[config.mk]
export PLATFORM = ihp-sg13g2
export DESIGN_NAME = zone_irrigation_scheduler_flat
export DESIGN_NICKNAME = d
export VERILOG_FILES = /design/src/rtl/zone_irrigation_scheduler_if.sv /design/src/rtl/zone_irrigation_scheduler.sv /design/src/flat_wrapper.sv
export SDC_FILE = /design/constraint.sdc
export NUM_CORES = 1
export LEC_CHECK = 0
export BUFFER_PORTS_ARGS = -buffer_cell sg13g2_buf_2
export CAP_MARGIN = 10
export CORE_MARGIN = 20
export CORE_UTILIZATION = 40
export CTS_CLUSTER_SIZE = 8
export DETAILED_ROUTE_END_ITERATION = 8
export GPL_ROUTABILITY_DRIVEN = 0
export PLACE_DENSITY = 0.8
export RECOVER_POWER = 100
export SLEW_MARGIN = 20
export SYNTH_ARGS = -nofsm -noshare
export SYNTH_HDL_FRONTEND = slang
export SYNTH_SLANG_ARGS = --single-unit
export TNS_END_PERCENT = 20
[constraint.sdc]
create_clock -name clock -period 1.22 [get_ports clock]
set_input_delay 0.305 -clock clock [delete_from_list [all_inputs] [get_ports clock]]
set_output_delay 0.305 -clock clock [all_outputs]
set_load 0.02 [all_outputs]
[src/rtl/zone_irrigation_scheduler_if.sv]
// Sensor, configuration and status bundle of the multi-zone irrigation scheduler.
// The tick strobe is a plain one-cycle enable and is not a valid/ready handshake.
interface zone_irrigation_scheduler_if #(
  parameter int ZONES     = 4,
  parameter int DUR_WIDTH = 6
);
  localparam int ZW = $clog2(ZONES);

  logic                 tick;
  logic                 enable;
  logic                 low_water_level;
  logic                 mid_water_level;
  logic                 high_water_level;
  logic [ZONES-1:0]     earth_humidity;
  logic                 air_humidity;
  logic                 low_temperature;
  logic [DUR_WIDTH-1:0] duration;

  logic [ZONES-1:0]     zone_valvule;
  logic                 splinker_bomb;
  logic                 dripper_valvule;
  logic                 water_supply_valvule;
  logic                 alarm;
  logic                 conflicting_values;
  logic [ZW-1:0]        active_zone;
  logic [DUR_WIDTH-1:0] remaining;
  logic                 busy;
  logic [1:0]           fsm_state;

  modport master (
    output tick, enable, low_water_level, mid_water_level, high_water_level,
           earth_humidity, air_humidity, low_temperature, duration,
    input  zone_valvule, splinker_bomb, dripper_valvule, water_supply_valvule,
           alarm, conflicting_values, active_zone, remaining, busy, fsm_state
  );

  modport slave (
    input  tick, enable, low_water_level, mid_water_level, high_water_level,
           earth_humidity, air_humidity, low_temperature, duration,
    output zone_valvule, splinker_bomb, dripper_valvule, water_supply_valvule,
           alarm, conflicting_values, active_zone, remaining, busy, fsm_state
  );
endinterface

[src/rtl/zone_irrigation_scheduler.sv]
// Round-robin multi-zone irrigation scheduler with water-level validation and
// a hysteretic refill valve. All outputs come straight from registers.
module zone_irrigation_scheduler #(
  parameter int ZONES     = 4,
  parameter int DUR_WIDTH = 6
) (
  input logic                  clock,
  input logic                  reset,
  zone_irrigation_scheduler_if.slave bus
);
  localparam int ZW = $clog2(ZONES);

  localparam logic [1:0] IDLE     = 2'd0;
  localparam logic [1:0] SCAN     = 2'd1;
  localparam logic [1:0] IRRIGATE = 2'd2;
  localparam logic [1:0] HOLD     = 2'd3;

  logic [1:0]           state, state_n;
  logic [ZW-1:0]        zone, zone_n, zone_inc;
  logic [DUR_WIDTH-1:0] remaining, remaining_n;
  logic                 mode_spr, mode_spr_n;
  logic                 conflict, water_ok, zone_humid;
  logic                 conflict_q, alarm_q, supply_q;
  logic [ZONES-1:0]     valves_q;
  logic                 spr_q, drip_q, busy_q;

  assign conflict   = (bus.high_water_level & ~bus.mid_water_level) |
                      (bus.mid_water_level & ~bus.low_water_level);
  assign water_ok   = bus.low_water_level & ~conflict;
  assign zone_humid = bus.earth_humidity[zone];
  assign zone_inc   = (zone == ZW'(ZONES - 1)) ? '0 : zone + ZW'(1);

  // Priority: enable low, then water loss, then zone end, then tick decrement.
  always_comb begin
    state_n     = state;
    zone_n      = zone;
    remaining_n = remaining;
    mode_spr_n  = mode_spr;
    if (!bus.enable) begin
      state_n     = IDLE;
      remaining_n = '0;
    end else begin
      case (state)
        IDLE: state_n = SCAN;
        SCAN: begin
          if (!zone_humid && bus.duration != '0 && water_ok) begin
            state_n     = IRRIGATE;
            remaining_n = bus.duration;
            mode_spr_n  = ~bus.air_humidity & ~bus.low_temperature & bus.mid_water_level;
          end else begin
            zone_n = zone_inc;
          end
        end
        IRRIGATE: begin
          if (!water_ok) begin
            state_n = HOLD;
          end else if (zone_humid || (bus.tick && remaining == DUR_WIDTH'(1))) begin
            state_n     = SCAN;
            remaining_n = '0;
            zone_n      = zone_inc;
          end else if (bus.tick) begin
            remaining_n = remaining - DUR_WIDTH'(1);
          end
        end
        HOLD: begin
          if (zone_humid) begin
            state_n     = SCAN;
            remaining_n = '0;
            zone_n      = zone_inc;
          end else if (water_ok) begin
            state_n = IRRIGATE;
          end
        end
        default: state_n = IDLE;
      endcase
    end
  end

  always_ff @(posedge clock or posedge reset) begin
    if (reset) begin
      state      <= IDLE;
      zone       <= '0;
      remaining  <= '0;
      mode_spr   <= 1'b0;
      conflict_q <= 1'b0;
      alarm_q    <= 1'b0;
      supply_q   <= 1'b0;
      valves_q   <= '0;
      spr_q      <= 1'b0;
      drip_q     <= 1'b0;
      busy_q     <= 1'b0;
    end else begin
      state      <= state_n;
      zone       <= zone_n;
      remaining  <= remaining_n;
      mode_spr   <= mode_spr_n;
      conflict_q <= conflict;
      alarm_q    <= conflict | ~bus.mid_water_level;
      // Refill hysteresis: open below mid, close at high; hold in between.
      if (~bus.mid_water_level & ~conflict)
        supply_q <= 1'b1;
      else if (bus.high_water_level | conflict)
        supply_q <= 1'b0;
      valves_q <= (state_n == IRRIGATE) ? (ZONES'(1) << zone_n) : '0;
      spr_q    <= (state_n == IRRIGATE) &&  mode_spr_n;
      drip_q   <= (state_n == IRRIGATE) && !mode_spr_n;
      busy_q   <= (state_n == IRRIGATE) || (state_n == HOLD);
    end
  end

  assign bus.zone_valvule         = valves_q;
  assign bus.splinker_bomb        = spr_q;
  assign bus.dripper_valvule      = drip_q;
  assign bus.water_supply_valvule = supply_q;
  assign bus.alarm                = alarm_q;
  assign bus.conflicting_values   = conflict_q;
  assign bus.active_zone          = zone;
  assign bus.remaining            = remaining;
  assign bus.busy                 = busy_q;
  assign bus.fsm_state            = state;
endmodule
[src/flat_wrapper.sv]
// flat-port wrapper written by rule: the top's interface ports become plain ports
module zone_irrigation_scheduler_flat 
#(
  parameter int ZONES     = 4,
  parameter int DUR_WIDTH = 6
)
  (clock, reset, bus_tick, bus_enable, bus_low_water_level, bus_mid_water_level, bus_high_water_level, bus_earth_humidity, bus_air_humidity, bus_low_temperature, bus_duration, bus_zone_valvule, bus_splinker_bomb, bus_dripper_valvule, bus_water_supply_valvule, bus_alarm, bus_conflicting_values, bus_active_zone, bus_remaining, bus_busy, bus_fsm_state);
  zone_irrigation_scheduler_if #(.ZONES(ZONES), .DUR_WIDTH(DUR_WIDTH)) bus_i ();
  input logic clock;
  input logic reset;
  input wire logic [$bits(bus_i.tick)-1:0] bus_tick;
  input wire logic [$bits(bus_i.enable)-1:0] bus_enable;
  input wire logic [$bits(bus_i.low_water_level)-1:0] bus_low_water_level;
  input wire logic [$bits(bus_i.mid_water_level)-1:0] bus_mid_water_level;
  input wire logic [$bits(bus_i.high_water_level)-1:0] bus_high_water_level;
  input wire logic [$bits(bus_i.earth_humidity)-1:0] bus_earth_humidity;
  input wire logic [$bits(bus_i.air_humidity)-1:0] bus_air_humidity;
  input wire logic [$bits(bus_i.low_temperature)-1:0] bus_low_temperature;
  input wire logic [$bits(bus_i.duration)-1:0] bus_duration;
  output wire logic [$bits(bus_i.zone_valvule)-1:0] bus_zone_valvule;
  output wire logic [$bits(bus_i.splinker_bomb)-1:0] bus_splinker_bomb;
  output wire logic [$bits(bus_i.dripper_valvule)-1:0] bus_dripper_valvule;
  output wire logic [$bits(bus_i.water_supply_valvule)-1:0] bus_water_supply_valvule;
  output wire logic [$bits(bus_i.alarm)-1:0] bus_alarm;
  output wire logic [$bits(bus_i.conflicting_values)-1:0] bus_conflicting_values;
  output wire logic [$bits(bus_i.active_zone)-1:0] bus_active_zone;
  output wire logic [$bits(bus_i.remaining)-1:0] bus_remaining;
  output wire logic [$bits(bus_i.busy)-1:0] bus_busy;
  output wire logic [$bits(bus_i.fsm_state)-1:0] bus_fsm_state;
  assign bus_i.tick = bus_tick;
  assign bus_i.enable = bus_enable;
  assign bus_i.low_water_level = bus_low_water_level;
  assign bus_i.mid_water_level = bus_mid_water_level;
  assign bus_i.high_water_level = bus_high_water_level;
  assign bus_i.earth_humidity = bus_earth_humidity;
  assign bus_i.air_humidity = bus_air_humidity;
  assign bus_i.low_temperature = bus_low_temperature;
  assign bus_i.duration = bus_duration;
  assign bus_zone_valvule = bus_i.zone_valvule;
  assign bus_splinker_bomb = bus_i.splinker_bomb;
  assign bus_dripper_valvule = bus_i.dripper_valvule;
  assign bus_water_supply_valvule = bus_i.water_supply_valvule;
  assign bus_alarm = bus_i.alarm;
  assign bus_conflicting_values = bus_i.conflicting_values;
  assign bus_active_zone = bus_i.active_zone;
  assign bus_remaining = bus_i.remaining;
  assign bus_busy = bus_i.busy;
  assign bus_fsm_state = bus_i.fsm_state;
  zone_irrigation_scheduler #(.ZONES(ZONES), .DUR_WIDTH(DUR_WIDTH)) u_core (.clock(clock), .reset(reset), .bus(bus_i));
endmodule
[ihp-sg13g2_excerpts/config.mk]
# Some lines of ihp-sg13g2/config.mk
# A value set with ?= is a default, which the design's own settings replace.
export DONT_USE_CELLS += \
sg13g2_lgcp_1 \
sg13g2_sighold \
sg13g2_slgcp_1 \
sg13g2_dfrbp_2
export IO_PLACER_V ?= Metal2
export IO_PLACER_H ?= Metal3
export MIN_ROUTING_LAYER    ?= Metal2
export MAX_ROUTING_LAYER    ?= Metal5
[ihp-sg13g2_excerpts/tech.lef]
# Some lines of ihp-sg13g2/lef/sg13g2_tech.lef
LAYER Metal2
  TYPE ROUTING ;
  DIRECTION VERTICAL ;
  PITCH 0.48 ;
  WIDTH 0.20 ;
END Metal2
LAYER Metal3
  TYPE ROUTING ;
  DIRECTION HORIZONTAL ;
  PITCH 0.42 ;
  WIDTH 0.20 ;
END Metal3
LAYER Metal4
  TYPE ROUTING ;
  DIRECTION VERTICAL ;
  PITCH 0.48 ;
  WIDTH 0.20 ;
END Metal4
LAYER Metal5
  TYPE ROUTING ;
  DIRECTION HORIZONTAL ;
  PITCH 0.42 ;
  WIDTH 0.20 ;
END Metal5
# Some lines of ihp-sg13g2/lef/sg13g2_stdcell.lef
SITE CoreSite
  CLASS CORE ;
  SIZE 0.48 BY 3.78 ;
END CoreSite
[ihp-sg13g2_excerpts/setRC.tcl]
# Some lines of ihp-sg13g2/setRC.tcl
# kohm/um and pF/um, for estimates until the routed wires are extracted.
set_layer_rc -layer Metal2 -resistance 2.53519E-03 -capacitance 1.69121E-04
set_layer_rc -layer Metal3 -resistance 1.54329E-03 -capacitance 1.82832E-04
set_layer_rc -layer Metal4 -resistance 6.31424E-04 -capacitance 1.66454E-04
set_layer_rc -layer Metal5 -resistance 6.84051E-04 -capacitance 8.57431E-05
set_wire_rc -signal -resistance 2.07259E-03 -capacitance 1.73072E-04
set_wire_rc -clock -resistance 2.48603E-03 -capacitance 1.44812E-04
[ihp-sg13g2_excerpts/cells.lib]
/* Parts of the Liberty data used for synthesis and timing (excerpt, values as in the source).
   Cells: for some kinds of gate, the type with the most instances after synthesis (run 1). Some
   cells of the worst setup path after synthesis (run 1) are included. Some of that path's arcs have
   their delay table, with only the index points near the path's slews and loads. Where several
   tables fit an arc's edges, the slowest sets its delay; tables that set no delay on this path are
   left out. Other cells, attributes and tables are omitted. */
/* ihp-sg13g2/lib/sg13g2_stdcell_typ_1p20V_25C.lib */
library (sg13g2_stdcell_typ_1p20V_25C) {
  delay_model : table_lookup;
  capacitive_load_unit (1,pf);
  leakage_power_unit : "1pW";
  time_unit : "1ns";
  voltage_unit : "1V";
  nom_temperature : 25;
  nom_voltage : 1.2;
  operating_conditions (sg13g2_stdcell_typ_1p20V_25C) {
    process : 1;
    temperature : 25;
    voltage : 1.2;
  }
  lu_table_template (TIMING_DELAY_7x7ds1) {
    variable_1 : input_net_transition;
    variable_2 : total_output_net_capacitance;
  }
  cell (sg13g2_a21oi_1) {
    area : 9.072;
    cell_leakage_power : 114.477;
    pin (Y) {
      direction : "output";
      function : "!((A1*A2)+B1)";
      timing () {
        related_pin : "A2";
        timing_sense : negative_unate;
        timing_type : combinational;
        cell_rise (TIMING_DELAY_7x7ds1) {
          index_1 ("0.0186, 0.0966, 0.174");
          index_2 ("0.001, 0.0234, 0.039");
          values ( \
            "0.0549455, 0.186451, 0.276798", \
            "0.0831245, 0.219637, 0.310125", \
            "0.100136, 0.247476, 0.338835" \
          );
        }
      }
    }
    pin (A1) {
      direction : "input";
      capacitance : 0.00301392;
    }
    pin (A2) {
      direction : "input";
      capacitance : 0.00304949;
    }
    pin (B1) {
      direction : "input";
      capacitance : 0.00287829;
    }
  }
  cell (sg13g2_a221oi_1) {
    area : 14.5152;
    pin (Y) {
      direction : "output";
      function : "!((A1*A2)+(B1*B2)+C1)";
      timing () {
        related_pin : "A2";
        timing_sense : negative_unate;
        timing_type : combinational;
        when : "(A1 * B1 * !B2 * !C1)";
        cell_rise (TIMING_DELAY_7x7ds1) {
          index_1 ("0.0186, 0.0966");
          index_2 ("0.001, 0.0234");
          values ( \
            "0.118621, 0.318279", \
            "0.148888, 0.349803" \
          );
        }
      }
    }
    pin (A1) {
      direction : "input";
      capacitance : 0.00296655;
    }
    pin (A2) {
      direction : "input";
      capacitance : 0.00300247;
    }
    pin (B1) {
      direction : "input";
      capacitance : 0.00292453;
    }
    pin (B2) {
      direction : "input";
      capacitance : 0.00302059;
    }
    pin (C1) {
      direction : "input";
      capacitance : 0.0028559;
    }
  }
  cell (sg13g2_buf_4) {
    area : 14.5152;
    pin (X) {
      direction : "output";
      function : "A";
      timing () {
        related_pin : "A";
        timing_sense : positive_unate;
        timing_type : combinational;
        cell_rise (TIMING_DELAY_7x7ds1) {
          index_1 ("0.174, 0.3294, 0.6408");
          index_2 ("0.001, 0.0936");
          values ( \
            "0.142069, 0.221334", \
            "0.186016, 0.270647", \
            "0.250398, 0.343617" \
          );
        }
      }
    }
    pin (A) {
      direction : "input";
      capacitance : 0.00370215;
    }
  }
  cell (sg13g2_dfrbpq_1) {
    area : 48.9888;
    cell_leakage_power : 510.516;
    pin (Q) {
      direction : "output";
      function : "IQ";
      timing () {
        related_pin : "CLK";
        timing_sense : non_unate;
        timing_type : rising_edge;
        cell_rise (TIMING_DELAY_7x7ds1) {
          index_1 ("0.0186, 0.0966");
          index_2 ("0.0234, 0.039, 0.0648");
          values ( \
            "0.221556, 0.264872, 0.336742", \
            "0.259702, 0.303134, 0.374646" \
          );
        }
      }
    }
    pin (CLK) {
      direction : "input";
      capacitance : 0.00276968;
    }
    pin (D) {
      direction : "input";
      capacitance : 0.00141962;
    }
    pin (RESET_B) {
      direction : "input";
      capacitance : 0.00508666;
    }
    ff (IQ,IQN) {
      clear : "RESET_B'";
      clocked_on : "CLK";
      next_state : "D";
    }
  }
  cell (sg13g2_mux2_2) {
    area : 19.9584;
    pin (X) {
      direction : "output";
      function : "(!S*A0)+(S*A1)";
      timing () {
        related_pin : "A1";
        timing_sense : positive_unate;
        timing_type : combinational;
        cell_fall (TIMING_DELAY_7x7ds1) {
          index_1 ("0.0186, 0.0966, 0.174");
          index_2 ("0.001, 0.0468, 0.078");
          values ( \
            "0.117097, 0.20561, 0.244723", \
            "0.1503, 0.239162, 0.278747", \
            "0.178017, 0.268907, 0.308448" \
          );
        }
      }
    }
    pin (A0) {
      direction : "input";
      capacitance : 0.00277208;
    }
    pin (A1) {
      direction : "input";
      capacitance : 0.00287527;
    }
    pin (S) {
      direction : "input";
      capacitance : 0.00504218;
    }
  }
  cell (sg13g2_nand2_1) {
    area : 7.2576;
    cell_leakage_power : 81.2456;
    pin (Y) {
      direction : "output";
      function : "!(A*B)";
    }
    pin (A) {
      direction : "input";
      capacitance : 0.00288593;
    }
    pin (B) {
      direction : "input";
      capacitance : 0.00297812;
    }
  }
  cell (sg13g2_o21ai_1) {
    area : 9.072;
    cell_leakage_power : 126.64;
    pin (Y) {
      direction : "output";
      function : "!((A1+A2)*B1)";
      timing () {
        related_pin : "A1";
        timing_sense : negative_unate;
        timing_type : combinational;
        cell_fall (TIMING_DELAY_7x7ds1) {
          index_1 ("0.0186, 0.0966");
          index_2 ("0.001, 0.0234");
          values ( \
            "0.0463427, 0.141384", \
            "0.0732122, 0.176555" \
          );
        }
      }
    }
    pin (A1) {
      direction : "input";
      capacitance : 0.00337155;
    }
    pin (A2) {
      direction : "input";
      capacitance : 0.0033406;
    }
    pin (B1) {
      direction : "input";
      capacitance : 0.00320963;
    }
  }
}
; ---- The excerpt's cells in the synthesized netlist (run 1)
[synth_cell_usage]
columns = lib_cell, count, total_area_um2
row1 = dfrbpq_1, 20, 979.8
row2 = nand2_1, 14, 101.6
row3 = a21oi_1, 10, 90.7
row4 = o21ai_1, 10, 90.7
row5 = mux2_2, 1, 20.0
row6 = a221oi_1, 1, 14.5
row7 = buf_4, 1, 14.5
row8 = types not in the excerpt (21), 64, 633.1
row9 = all cells, 121, 1944.9

; ---- Worst setup path after synthesis (run 1), arc by arc
; Ideal clock, no wire load.
[synth_path_start]
kind = reg2reg
launch_clock_arrival_ns = 0.0000
[synth_path_arcs]
columns = lib_cell, arc, edges, input_slew_ns, fanout, load_cap_pF, cell_delay_ns, out_arrival_ns
row1 = dfrbpq_1, CLK -> Q, rise -> rise, 0.0000, 7, 0.0448, 0.2718, 0.2718
row2 = mux2_1, S -> X, rise -> fall, 0.1886, 2, 0.0053, 0.2088, 0.4806
row3 = mux2_2, A1 -> X, fall -> fall, 0.0413, 6, 0.0199, 0.1634, 0.6439
row4 = a21o_1, B1 -> X, fall -> fall, 0.0620, 1, 0.0030, 0.1138, 0.7578
row5 = a221oi_1, A2 -> Y, fall -> rise, 0.0280, 3, 0.0090, 0.1936, 0.9514
row6 = buf_4, A -> X, rise -> rise, 0.1817, 10, 0.0291, 0.1684, 1.1198
row7 = o21ai_1, A1 -> Y, rise -> fall, 0.0524, 1, 0.0030, 0.0668, 1.1866
row8 = a21oi_1, A2 -> Y, fall -> rise, 0.0507, 1, 0.0014, 0.0690, 1.2556
[synth_capture]
t_arrival_ns = 1.2556
required_time_ns = 1.0957
setup_slack_ns = -0.1599

==> Implementation_results.wiki, run 1 <==
{| class="wikitable"
! Metric !! Value
|-
| Result of the run || finished with violations
|-
| Violated checks || setup timing
|-
| DR WL/cell || 22.8 um
|-
| Number of clock buffers inserted by TritonCTS || 5
|-
| Max_cap viols || 0
|-
| Kind of critical path || flip-flop to flip-flop
|-
| Largest cells by area after synthesis || sg13g2_dfrbpq_1, sg13g2_nand2_1, sg13g2_a21oi_1
|-
| TritonCTS clock tree || done
|-
| Average size of a mapped cell || 16.1 um^2
|-
| Critical path endpoint category || flip-flop
|-
| Sequential fraction of the synthesis area || 0.504
|-
| Initial core utilization || 0.438
|-
| Worst skew pair latency || 0.20 ns
|-
| Growth of design area from synthesis to finish || 35.5%
|-
| Initial antenna violation count || 0
|-
| Largest clock skew in the final design || 0.0132 ns
|-
| Total track usage || 0.0550
|-
| Simple-gate area share of the yosys netlist || 0.275
|-
| Cell count after synthesis || 121
|-
| Area of the core || 4440 um^2
|-
| Reg2Reg Setup Slack || -0.06 ns
|-
| Chain of cells forming the critical path || mux2_1 > mux2_2 > nor4_2 > buf_2 > a21oi_1 > nand2b_1 > buf_4 > nor3_1
|-
| R2R Path End || u_core.bus.zone_valvule[1]
|-
| Most frequent cells after synthesis || sg13g2_dfrbpq_1, sg13g2_nand2_1, sg13g2_a21oi_1, sg13g2_o21ai_1, sg13g2_nor3_1
|-
| Main synth FF type || sg13g2_dfrbpq_1
|-
| Fin nets || 219
|-
| Crit start category || flip-flop
|-
| Iteration-0 DRC Markers || 96
|-
| Headroom to the max-slew limit || 0.906
|-
| Share of the synthesized netlist area taken by xor and xnor gates || 0.0149
|-
| Post-layout min period || 1.28 ns
|-
| Via density || 5.63
|-
| Crit path arrival time || 1.34 ns
|-
| Antenna viol nets, final || 0
|-
| Total number of clock tree sinks || 20
|-
| Worst vdd rail ir drop || 6.07 mV
|-
| Post-layout util || 0.594
|-
| Count of distinct cell types in the synthesized netlist || 28
|-
| Number of detailed-route iterations in the first pass || 4
|-
| Origin of the worst setup path || u_core.bus.active_zone[1]
|-
| Well Taps || 0
|-
| Max Fclk || 782 MHz
|-
| Drt drc || 0
|-
| Reported leakage power || 123 nW
|-
| Area share of the leading cell type in the synthesized netlist || 0.504
|-
| Worst hold slack || 0.274 ns
|-
| Root buffer selected by CTS || sg13g2_buf_2
|-
| Total inserted antenna cells || 0
|-
| Tightest Pin Transition || 0.237 ns
|-
| Syn Std Cell Area || 1950 um^2
|-
| Largest stage delay, worst path || 0.21 ns
|-
| Launch instance of the worst min-delay path || bus_high_water_level
|-
| Combinational family with the most area after synthesis || simple AND/OR/NAND/NOR gates
|-
| Maximum fanout count along the critical path || 6
|-
| Clock slew at reported path FFs || 0.07 ns
|-
| Highest metal layer with signal wires || Metal5
|-
| Most used standard cell by instance count after synthesis || sg13g2_dfrbpq_1
|-
| Total I/O pin count || 39
|-
| HPWL Detailed || 3.78 mm
|-
| Count of buffering cells on the critical path with inverters included || 2
|-
| Global-route wire length before repair || 7.29 mm
|-
| RR Startpoint || u_core.bus.active_zone[1]
|-
| Overall die area || 12000 um^2
|-
| Port-buffer cells || 38
|-
| Synthesized Nets || 140
|-
| Metal4 Routed Length || 173 um
|-
| Number of instances on the worst hold path || 3
|-
| Number of max-fanout violations in the final report || 0
|-
| Bufs on Longest Clock Path || 2
|-
| Top cell family by delay on the critical path || multiplexers
|-
| Die Y-Extent || 110 um
|-
| Slowest library cell on the worst path || sg13g2_dfrbpq_2
|-
| Yosys Warn Count || 1
|-
| End point of the most critical hold path || u_core.bus.water_supply_valvule
|-
| Count of fill cells added during filler insertion || 259
|-
| Rows || 17
|-
| Required time at the endpoint of the critical path || 1.28 ns
|-
| Maximum number of pins on one net before global-route repair || 9
|-
| Via count || 1132
|-
| Leading area contributor after synthesis || sg13g2_dfrbpq_1
|-
| Placed Instance Area || 2500 um^2
|-
| Count of cells along the worst register-to-register path || 8
|-
| Register bit total from synthesis || 20
|-
| Metal3 routed wirelength || 1.75 mm
|-
| Post-route insts no fill || 201
|-
| Count of final hold-check violations || 0
|-
| Routed length on Metal2 || 2.63 mm
|-
| Post-route worst setup slack || -0.0581 ns
|-
| Type of the worst min-delay path || input port to flip-flop
|-
| Pwr Density || 705 nW/um^2
|-
| Die span in x || 110 um
|-
| Post-placement cell count || 188
|-
| Final count of pins violating max slew || 0
|-
| Fraction of final layout cells sized beyond drive strength 1 || 0.234
|-
| Number of setup violations in the final report || 13
|-
| CTS HTree Levels || 2
|-
| Share of the cycle needed by the critical path after routing || 1.05
|-
| Detailed Route WL || 4.58 mm
|-
| Setup repair after global routing missed its margin || yes
|-
| Total gr overflow || 0
|-
| Compound-gate portion of the synthesized area || 0.131
|-
| Multiplexer share of the synthesized area || 0.0382
|-
| Vias in the first global route || 1136
|-
| Final design instance area without fill || 2640 um^2
|}
layout by cell type (no fill, tap or decap), types with 3 or more instances in the layout:
master           count
sg13g2_a21oi_1       9
sg13g2_a22oi_1       3
sg13g2_and2_1        3
sg13g2_buf_1        49
sg13g2_buf_2        33
sg13g2_dfrbpq_1     19
sg13g2_inv_1         8
sg13g2_mux2_1        3
sg13g2_nand2_1      14
sg13g2_nand2b_1      8
sg13g2_nor2_1        8
sg13g2_nor3_1        5
sg13g2_nor3_2        4
sg13g2_o21ai_1      10
sequential cells by signal, indices dropped and copies added (netlist names):
signal and cells:
u_core.bus.zone_valvule 4, u_core.bus.water_supply_valvule 1, u_core.mode_spr 1, u_core.bus.busy 1, u_core.bus.alarm 1, u_core.bus.dripper_valvule 1, u_core.bus.remaining 6, u_core.bus.fsm_state 1
u_core.bus.active_zone 2, u_core.bus.splinker_bomb 1, u_core.bus.conflicting_values 1
stage by stage:
stage          setup WS, ns  setup TNS (ns)  power [mW]
6_report            -0.0581          -0.494        1.86
5_1_grt              -0.131           -1.43        1.96
2_1_floorplan       -0.0686          -0.468        1.38
3_3_place_gp         -0.182           -2.11        1.58
3_5_place_dp         -0.241           -3.02        1.60
4_1_cts             -0.0431          -0.311        1.87
per-layer routing:
metal,track usage,vias up
Metal2,0.152,499
Metal5,0,-
Metal4,0.00118,3
Metal1,-,593
Metal3,0.0771,37
how the worst max path moves through the flow:
| stage | end | slack [ns] | cells after the start |
|---|---|---|---|
| floorplan | u_core.bus.remaining[1] | -0.07 | 7 |
| global placement | u_core.bus.zone_valvule[0] | -0.18 | 8 |
| detailed placement | u_core.bus.zone_valvule[2] | -0.24 | 8 |
| CTS | u_core.bus.remaining[2] | -0.04 | 7 |
| global route | u_core.bus.zone_valvule[2] | -0.13 | 8 |
| finish | u_core.bus.zone_valvule[1] | -0.06 | 8 |
kinds of logic after synthesis:
kind of cell	after synthesis
buf+inv	11
compound gates	26
xor+xnor	2
flops	20
simple gates	58
mux	4
worst register-to-register path, delay by kind of cell, from the launching register on:
kind	cells	stage delay [ns]
AOI/OAI and AO/OA	1	0.05
muxes	2	0.34
and+or+nand+nor	3	0.34
buffers and inverters	2	0.22
DFF	1	0.21
final cells by class:
| class | instances | area [um^2] | share of cell area |
|---|---|---|---|
| Sequential cell | 20 | 982 | 0.372 |
| Multi-Input combinational cell | 90 | 942 | 0.357 |
| Timing Repair Buffer | 75 | 602 | 0.228 |
| Clock buffer | 8 | 67.1 | 0.0255 |
| Inverter | 8 | 43.5 | 0.0165 |
power by group:
part | total, mW | internal [mW] | switching [mW]
Sequential | 1.04 | 1.00 | 0.0340
Clock | 0.248 | 0.109 | 0.139
Combinational | 0.575 | 0.258 | 0.318
Total | 1.86 | 1.37 | 0.491
repair_timing:
item                       4_1_cts  5_1_grt
hold buffers                     0        0
setup buffers                    5        0
setup endpoints to repair       13       14
pin swaps                        6        2
resized for setup                5        3
(Power assumes the default switching activity.)
==> run 2, diff against run 1 <==
--- a/config.mk
+++ b/config.mk
@@ -9,11 +9,13 @@
 export CAP_MARGIN = 10
 export CORE_MARGIN = 20
 export CORE_UTILIZATION = 40
+export CTS_BUF_LIST = sg13g2_buf_8 sg13g2_buf_16
 export CTS_CLUSTER_SIZE = 8
 export DETAILED_ROUTE_END_ITERATION = 8
 export GPL_ROUTABILITY_DRIVEN = 0
 export PLACE_DENSITY = 0.8
 export RECOVER_POWER = 100
+export SKIP_CTS_REPAIR_TIMING = 1
 export SLEW_MARGIN = 20
 export SYNTH_ARGS = -nofsm -noshare
 export SYNTH_HDL_FRONTEND = slang
==> Implementation_results.wiki, run 2 (synthesized netlist as in run 1, its figures left out) <==
{| class="wikitable"
! Metric !! Value
|-
| Rows || 17
|-
| Initial core utilization || 0.438
|-
| Max Fclk || 772 MHz
|-
| Metal3 routed wirelength || 1.80 mm
|-
| Root buffer selected by CTS || sg13g2_buf_8
|-
| Initial antenna violation count || 0
|-
| Total number of clock tree sinks || 20
|-
| Max_cap viols || 0
|-
| Maximum number of pins on one net before global-route repair || 9
|-
| CTS HTree Levels || 2
|-
| Reported net switching power || 0.510 mW
|-
| Via count || 1098
|-
| Maximum fanout count along the critical path || 6
|-
| Most common cell after layout, fill and taps aside || sg13g2_buf_1
|-
| Chain of cells forming the critical path || mux2_1 > buf_1 > or3_1 > a22oi_1 > a21oi_2 > nand2b_2 > nor3_1
|-
| Total I/O pin count || 39
|-
| Count of final hold-check violations || 0
|-
| Largest stage delay, worst path || 0.19 ns
|-
| Die Y-Extent || 110 um
|-
| Setup repair after global routing missed its margin || yes
|-
| Post-route worst setup slack || -0.0750 ns
|-
| Drt drc || 0
|-
| Clock slew at reported path FFs || 0.03 ns
|-
| Vias in the first global route || 1125
|-
| Post-route insts no fill || 198
|-
| Global-route wire length before repair || 7.15 mm
|-
| Number of max-fanout violations in the final report || 0
|-
| Launch instance of the worst min-delay path || u_core.bus.water_supply_valvule
|-
| Final count of pins violating max slew || 0
|-
| Kind of critical path || flip-flop to flip-flop
|-
| Largest clock skew in the final design || 0.00263 ns
|-
| Clock group share of total power || 0.228
|-
| Type of the worst min-delay path || flip-flop to flip-flop
|-
| Fin nets || 216
|-
| Crit path arrival time || 1.30 ns
|-
| Result of the run || finished with violations
|-
| HPWL Detailed || 3.78 mm
|-
| Number of detailed-route iterations in the first pass || 4
|-
| Metal4 Routed Length || 220 um
|-
| Number of setup violations in the final report || 14
|-
| Top register by number of flip-flops || u_core.bus.remaining
|-
| Overall die area || 12000 um^2
|-
| Part of the total power dissipated in combinational logic || 0.269
|-
| Flip-flop count of the largest register, all copies and words added || 6
|-
| Via density || 5.55
|-
| Fraction of final layout cells sized beyond drive strength 1 || 0.207
|-
| Count of buffering cells on the critical path with inverters included || 1
|-
| Bufs on Longest Clock Path || 2
|-
| Most frequent cells in the layout || sg13g2_buf_1, sg13g2_buf_2, sg13g2_dfrbpq_1
|-
| Register share of total power || 0.503
|-
| Total track usage || 0.0540
|-
| Worst skew pair latency || 0.14 ns
|-
| Routed length on Metal2 || 2.51 mm
|-
| Worst vdd rail ir drop || 3.70 mV
|-
| TritonCTS clock tree || done
|-
| Area of the core || 4440 um^2
|-
| Pwr Density || 780 nW/um^2
|-
| Crit start category || flip-flop
|-
| Post-placement cell count || 188
|-
| Required time at the endpoint of the critical path || 1.23 ns
|-
| Share of total power consumed by net switching || 0.246
|-
| Top cell family by delay on the critical path || simple AND/OR/NAND/NOR gates
|-
| Detailed Route WL || 4.53 mm
|-
| Post-layout min period || 1.30 ns
|-
| Iteration-0 DRC Markers || 73
|-
| Share of the cycle needed by the critical path after routing || 1.06
|-
| RR Startpoint || u_core.bus.active_zone[1]
|-
| Well Taps || 0
|-
| Reported leakage power || 124 nW
|-
| Violated checks || setup timing
|-
| Headroom to the max-slew limit || 0.905
|-
| Port-buffer cells || 38
|-
| Internal Power || 1.56 mW
|-
| Origin of the worst setup path || u_core.bus.active_zone[1]
|-
| Setup slack after placement || -0.241 ns
|-
| Slowest library cell on the worst path || sg13g2_dfrbpq_2
|-
| Tightest Pin Transition || 0.238 ns
|-
| Growth of design area from synthesis to finish || 36.7%
|-
| Total inserted antenna cells || 0
|-
| Critical path endpoint category || flip-flop
|-
| Die span in x || 110 um
|-
| Antenna viol nets, final || 0
|-
| Number of clock buffers inserted by TritonCTS || 5
|-
| Total gr overflow || 0
|-
| DR WL/cell || 22.9 um
|}
run 2: tightest hold or removal path, stage by stage, from the launching register on:
cell,delay [ns]
sg13g2_dfrbpq_1,0.18
sg13g2_nand2_1,0.04
sg13g2_a21oi_1,0.05
run 2: area by class of cell:
cell class | count | area (um^2)
multi-input cells | 90 | 934
fillers | 256 | 1780
clock buffers | 5 | 118
flip-flops and latches | 20 | 982
repair buffers | 72 | 564
inverters | 8 | 43.5
clock inverters | 3 | 16.3
run 2: through the flow:
stage / setup TNS [ns] / utilization / power (mW) / hold WS [ns] / area [um^2]
final: -0.507 / 0.598 / 2.07 / 0.303 / 2660
after global routing: -1.31 / 0.598 / 2.18 / 0.322 / 2660
after CTS: -0.985 / 0.593 / 2.08 / 0.306 / 2630
after detailed placement: -3.02 / 0.563 / 1.60 / 0.298 / 2500
after global placement: -2.11 / 0.563 / 1.58 / 0.288 / 2500
after floorplan: -0.468 / - / 1.38 / 0.310 / 1950
run 2: path summary, 6_finish.rpt:
check	slack (ns)	cells after the start	endpoint
min in group asynchronous	0.47	2	u_core.bus.active_zone[0]
min reg2reg	0.30	2	u_core.bus.water_supply_valvule
max in group asynchronous	0.45	3	u_core.bus.remaining[1]
max	-0.08	7	u_core.bus.zone_valvule[1]
min	0.30	2	u_core.bus.water_supply_valvule
max reg2reg	-0.08	7	u_core.bus.zone_valvule[1]
run 2: per-layer routing:
layer | up-vias | share of wire | GRT usage
Metal4 | 0 | 0.049 | 0.00355
Metal2 | 476 | 0.55 | 0.142
Metal1 | 586 | - | -
Metal5 | - | 0 | 0
Metal3 | 36 | 0.40 | 0.0792
run 2: power by group through the flow:
stage | clock network, mW | registers (mW) | logic, mW
2_1_floorplan | 0 | 1.12 | 0.262
6_report | 0.472 | 1.04 | 0.558
3_5_place_dp | 0 | 1.05 | 0.546
5_1_grt | 0.515 | 1.05 | 0.618
4_1_cts | 0.485 | 1.05 | 0.551
3_3_place_gp | 0 | 1.05 | 0.527
==> run 3, diff against run 2 <==
--- a/config.mk
+++ b/config.mk
@@ -7,14 +7,17 @@
 export LEC_CHECK = 0
 export BUFFER_PORTS_ARGS = -buffer_cell sg13g2_buf_2
 export CAP_MARGIN = 10
+export CELL_PAD_IN_SITES_DETAIL_PLACEMENT = 2
+export CELL_PAD_IN_SITES_GLOBAL_PLACEMENT = 2
 export CORE_MARGIN = 20
-export CORE_UTILIZATION = 40
+export CORE_UTILIZATION = 28
 export CTS_BUF_LIST = sg13g2_buf_8 sg13g2_buf_16
 export CTS_CLUSTER_SIZE = 8
 export DETAILED_ROUTE_END_ITERATION = 8
 export GPL_ROUTABILITY_DRIVEN = 0
-export PLACE_DENSITY = 0.8
+export PLACE_DENSITY = 0.87
 export RECOVER_POWER = 100
+export REMOVE_ABC_BUFFERS = 1
 export SKIP_CTS_REPAIR_TIMING = 1
 export SLEW_MARGIN = 20
 export SYNTH_ARGS = -nofsm -noshare
==> Implementation_results.wiki, run 3 (synthesized netlist as in run 1, its figures left out) <==
{| class="wikitable"
! Metric !! Value
|-
| CTS HTree Levels || 2
|-
| Type of the worst min-delay path || flip-flop to flip-flop
|-
| Tightest Pin Transition || 0.260 ns
|-
| Most common cell after layout, fill and taps aside || sg13g2_buf_1
|-
| Initial antenna violation count || 0
|-
| Count of fill cells added during filler insertion || 476
|-
| Required time at the endpoint of the critical path || 1.22 ns
|-
| Bufs on Longest Clock Path || 2
|-
| Kind of critical path || flip-flop to flip-flop
|-
| Rows || 21
|-
| Violated checks || setup timing
|-
| HPWL Detailed || 4.75 mm
|-
| Maximum number of pins on one net before global-route repair || 9
|-
| Max Fclk || 733 MHz
|-
| Largest clock skew in the final design || 0.00203 ns
|-
| Chain of cells forming the critical path || mux2_1 > buf_1 > or3_1 > a22oi_1 > a21oi_1 > nand2b_1 > nor3_1
|-
| Result of the run || finished with violations
|-
| Count of cells along the worst register-to-register path || 7
|-
| Critical path endpoint category || flip-flop
|-
| Growth of design area from synthesis to finish || 37.5%
|-
| Crit path arrival time || 1.37 ns
|-
| Number of max-fanout violations in the final report || 0
|-
| Area of the core || 6590 um^2
|-
| Final count of pins violating max slew || 0
|-
| Pwr Density || 787 nW/um^2
|-
| Fin nets || 221
|-
| Global-route wire length before repair || 8.68 mm
|-
| TritonCTS clock tree || done
|-
| Well Taps || 0
|-
| Setup slack after placement || -0.316 ns
|-
| Share of the cycle needed by the critical path after routing || 1.12
|-
| Total I/O pin count || 39
|-
| Via density || 5.60
|-
| Overall die area || 15200 um^2
|-
| Port-buffer cells || 38
|-
| Post-route insts no fill || 200
|-
| Post-placement cell count || 192
|-
| Setup repair after global routing missed its margin || yes
|-
| Via count || 1119
|-
| Post-layout min period || 1.36 ns
|-
| Iteration-0 DRC Markers || 28
|-
| Detailed Route WL || 5.74 mm
|-
| Headroom to the max-slew limit || 0.896
|-
| Drt drc || 0
|-
| Top register by number of flip-flops || u_core.bus.remaining
|-
| Fraction of final layout cells sized beyond drive strength 1 || 0.225
|-
| Flip-flop count of the largest register, all copies and words added || 6
|-
| Reported leakage power || 250 nW
|-
| Total inserted antenna cells || 0
|-
| DR WL/cell || 28.7 um
|-
| Total number of clock tree sinks || 20
|-
| Clock slew at reported path FFs || 0.03 ns
|-
| Maximum fanout count along the critical path || 6
|-
| Antenna viol nets, final || 0
|-
| Worst vdd rail ir drop || 9.14 mV
|-
| Number of clock buffers inserted by TritonCTS || 5
|-
| Vias in the first global route || 1264
|-
| Most frequent cells in the layout || sg13g2_buf_1, sg13g2_buf_2, sg13g2_dfrbpq_1
|-
| Total gr overflow || 0
|-
| Worst skew pair latency || 0.14 ns
|-
| Post-route worst setup slack || -0.144 ns
|-
| Number of instances on the worst hold path || 2
|-
| Initial core utilization || 0.295
|-
| Number of setup violations in the final report || 13
|-
| Count of final hold-check violations || 0
|-
| Die Y-Extent || 123 um
|-
| Slowest library cell on the worst path || sg13g2_nand2b_1
|-
| Largest stage delay, worst path || 0.22 ns
|-
| Die span in x || 123 um
|-
| Total track usage || 0.0522
|-
| Design Power || 2.10 mW
|-
| Root buffer selected by CTS || sg13g2_buf_8
|-
| Max_cap viols || 0
|-
| Crit start category || flip-flop
|-
| Number of detailed-route iterations in the first pass || 4
|}
==> run 3: final timing paths <==
kind | start | to | slack (ns)
hold / removal | u_core.bus.water_supply_valvule | u_core.bus.water_supply_valvule | 0.31
hold reg to reg | u_core.bus.water_supply_valvule | u_core.bus.water_supply_valvule | 0.31
min in group asynchronous | reset | u_core.bus.zone_valvule[3] | 0.46
setup reg to reg | u_core.bus.active_zone[1] | u_core.bus.zone_valvule[3] | -0.14
max in group asynchronous | reset | u_core.bus.remaining[3] | 0.43
setup / recovery | u_core.bus.active_zone[1] | u_core.bus.zone_valvule[3] | -0.14
==> run 3: stage by stage <==
step                      instance area, um^2  utilization  hold WS, ns  TNS, ns
after global placement                   2530        0.384        0.287    -2.44
after global routing                     2670        0.406        0.332    -3.17
after CTS                                2650        0.402        0.313    -2.65
final                                    2670        0.406        0.315    -1.50
after floorplan                          1920            -        0.310    -2.32
after detailed placement                 2530        0.384        0.305    -3.84
==> run 3: power by group <==
group	internal, mW	switching [mW]
logic	0.256	0.326
registers	1.01	0.0390
clock network	0.302	0.173
==> run 3: cell type report <==
class | instances | area (um^2) | area share
inverter | 8 | 43.5 | 0.0163
multi-input combinational | 90 | 916 | 0.343
timing repair buffer | 77 | 615 | 0.230
sequential | 20 | 982 | 0.367
clock buffer | 5 | 118 | 0.0441
==> run 3: critical path: cells and delay by family, from the launching register on <==
kind | cells | cell delay, ns
AND/OR/NAND/NOR | 3 | 0.47
AO/OA/AOI/OAI | 2 | 0.31
flip-flops | 1 | 0.20
multiplexers | 1 | 0.17
buffers and inverters | 1 | 0.07
==> run 3: metal layers <==
metal	GRT usage	routed length, um	up-vias
Metal1	-	-	591
Metal4	0	61	0
Metal3	0.0818	2480	10
Metal5	0	0	-
Metal2	0.133	3200	518
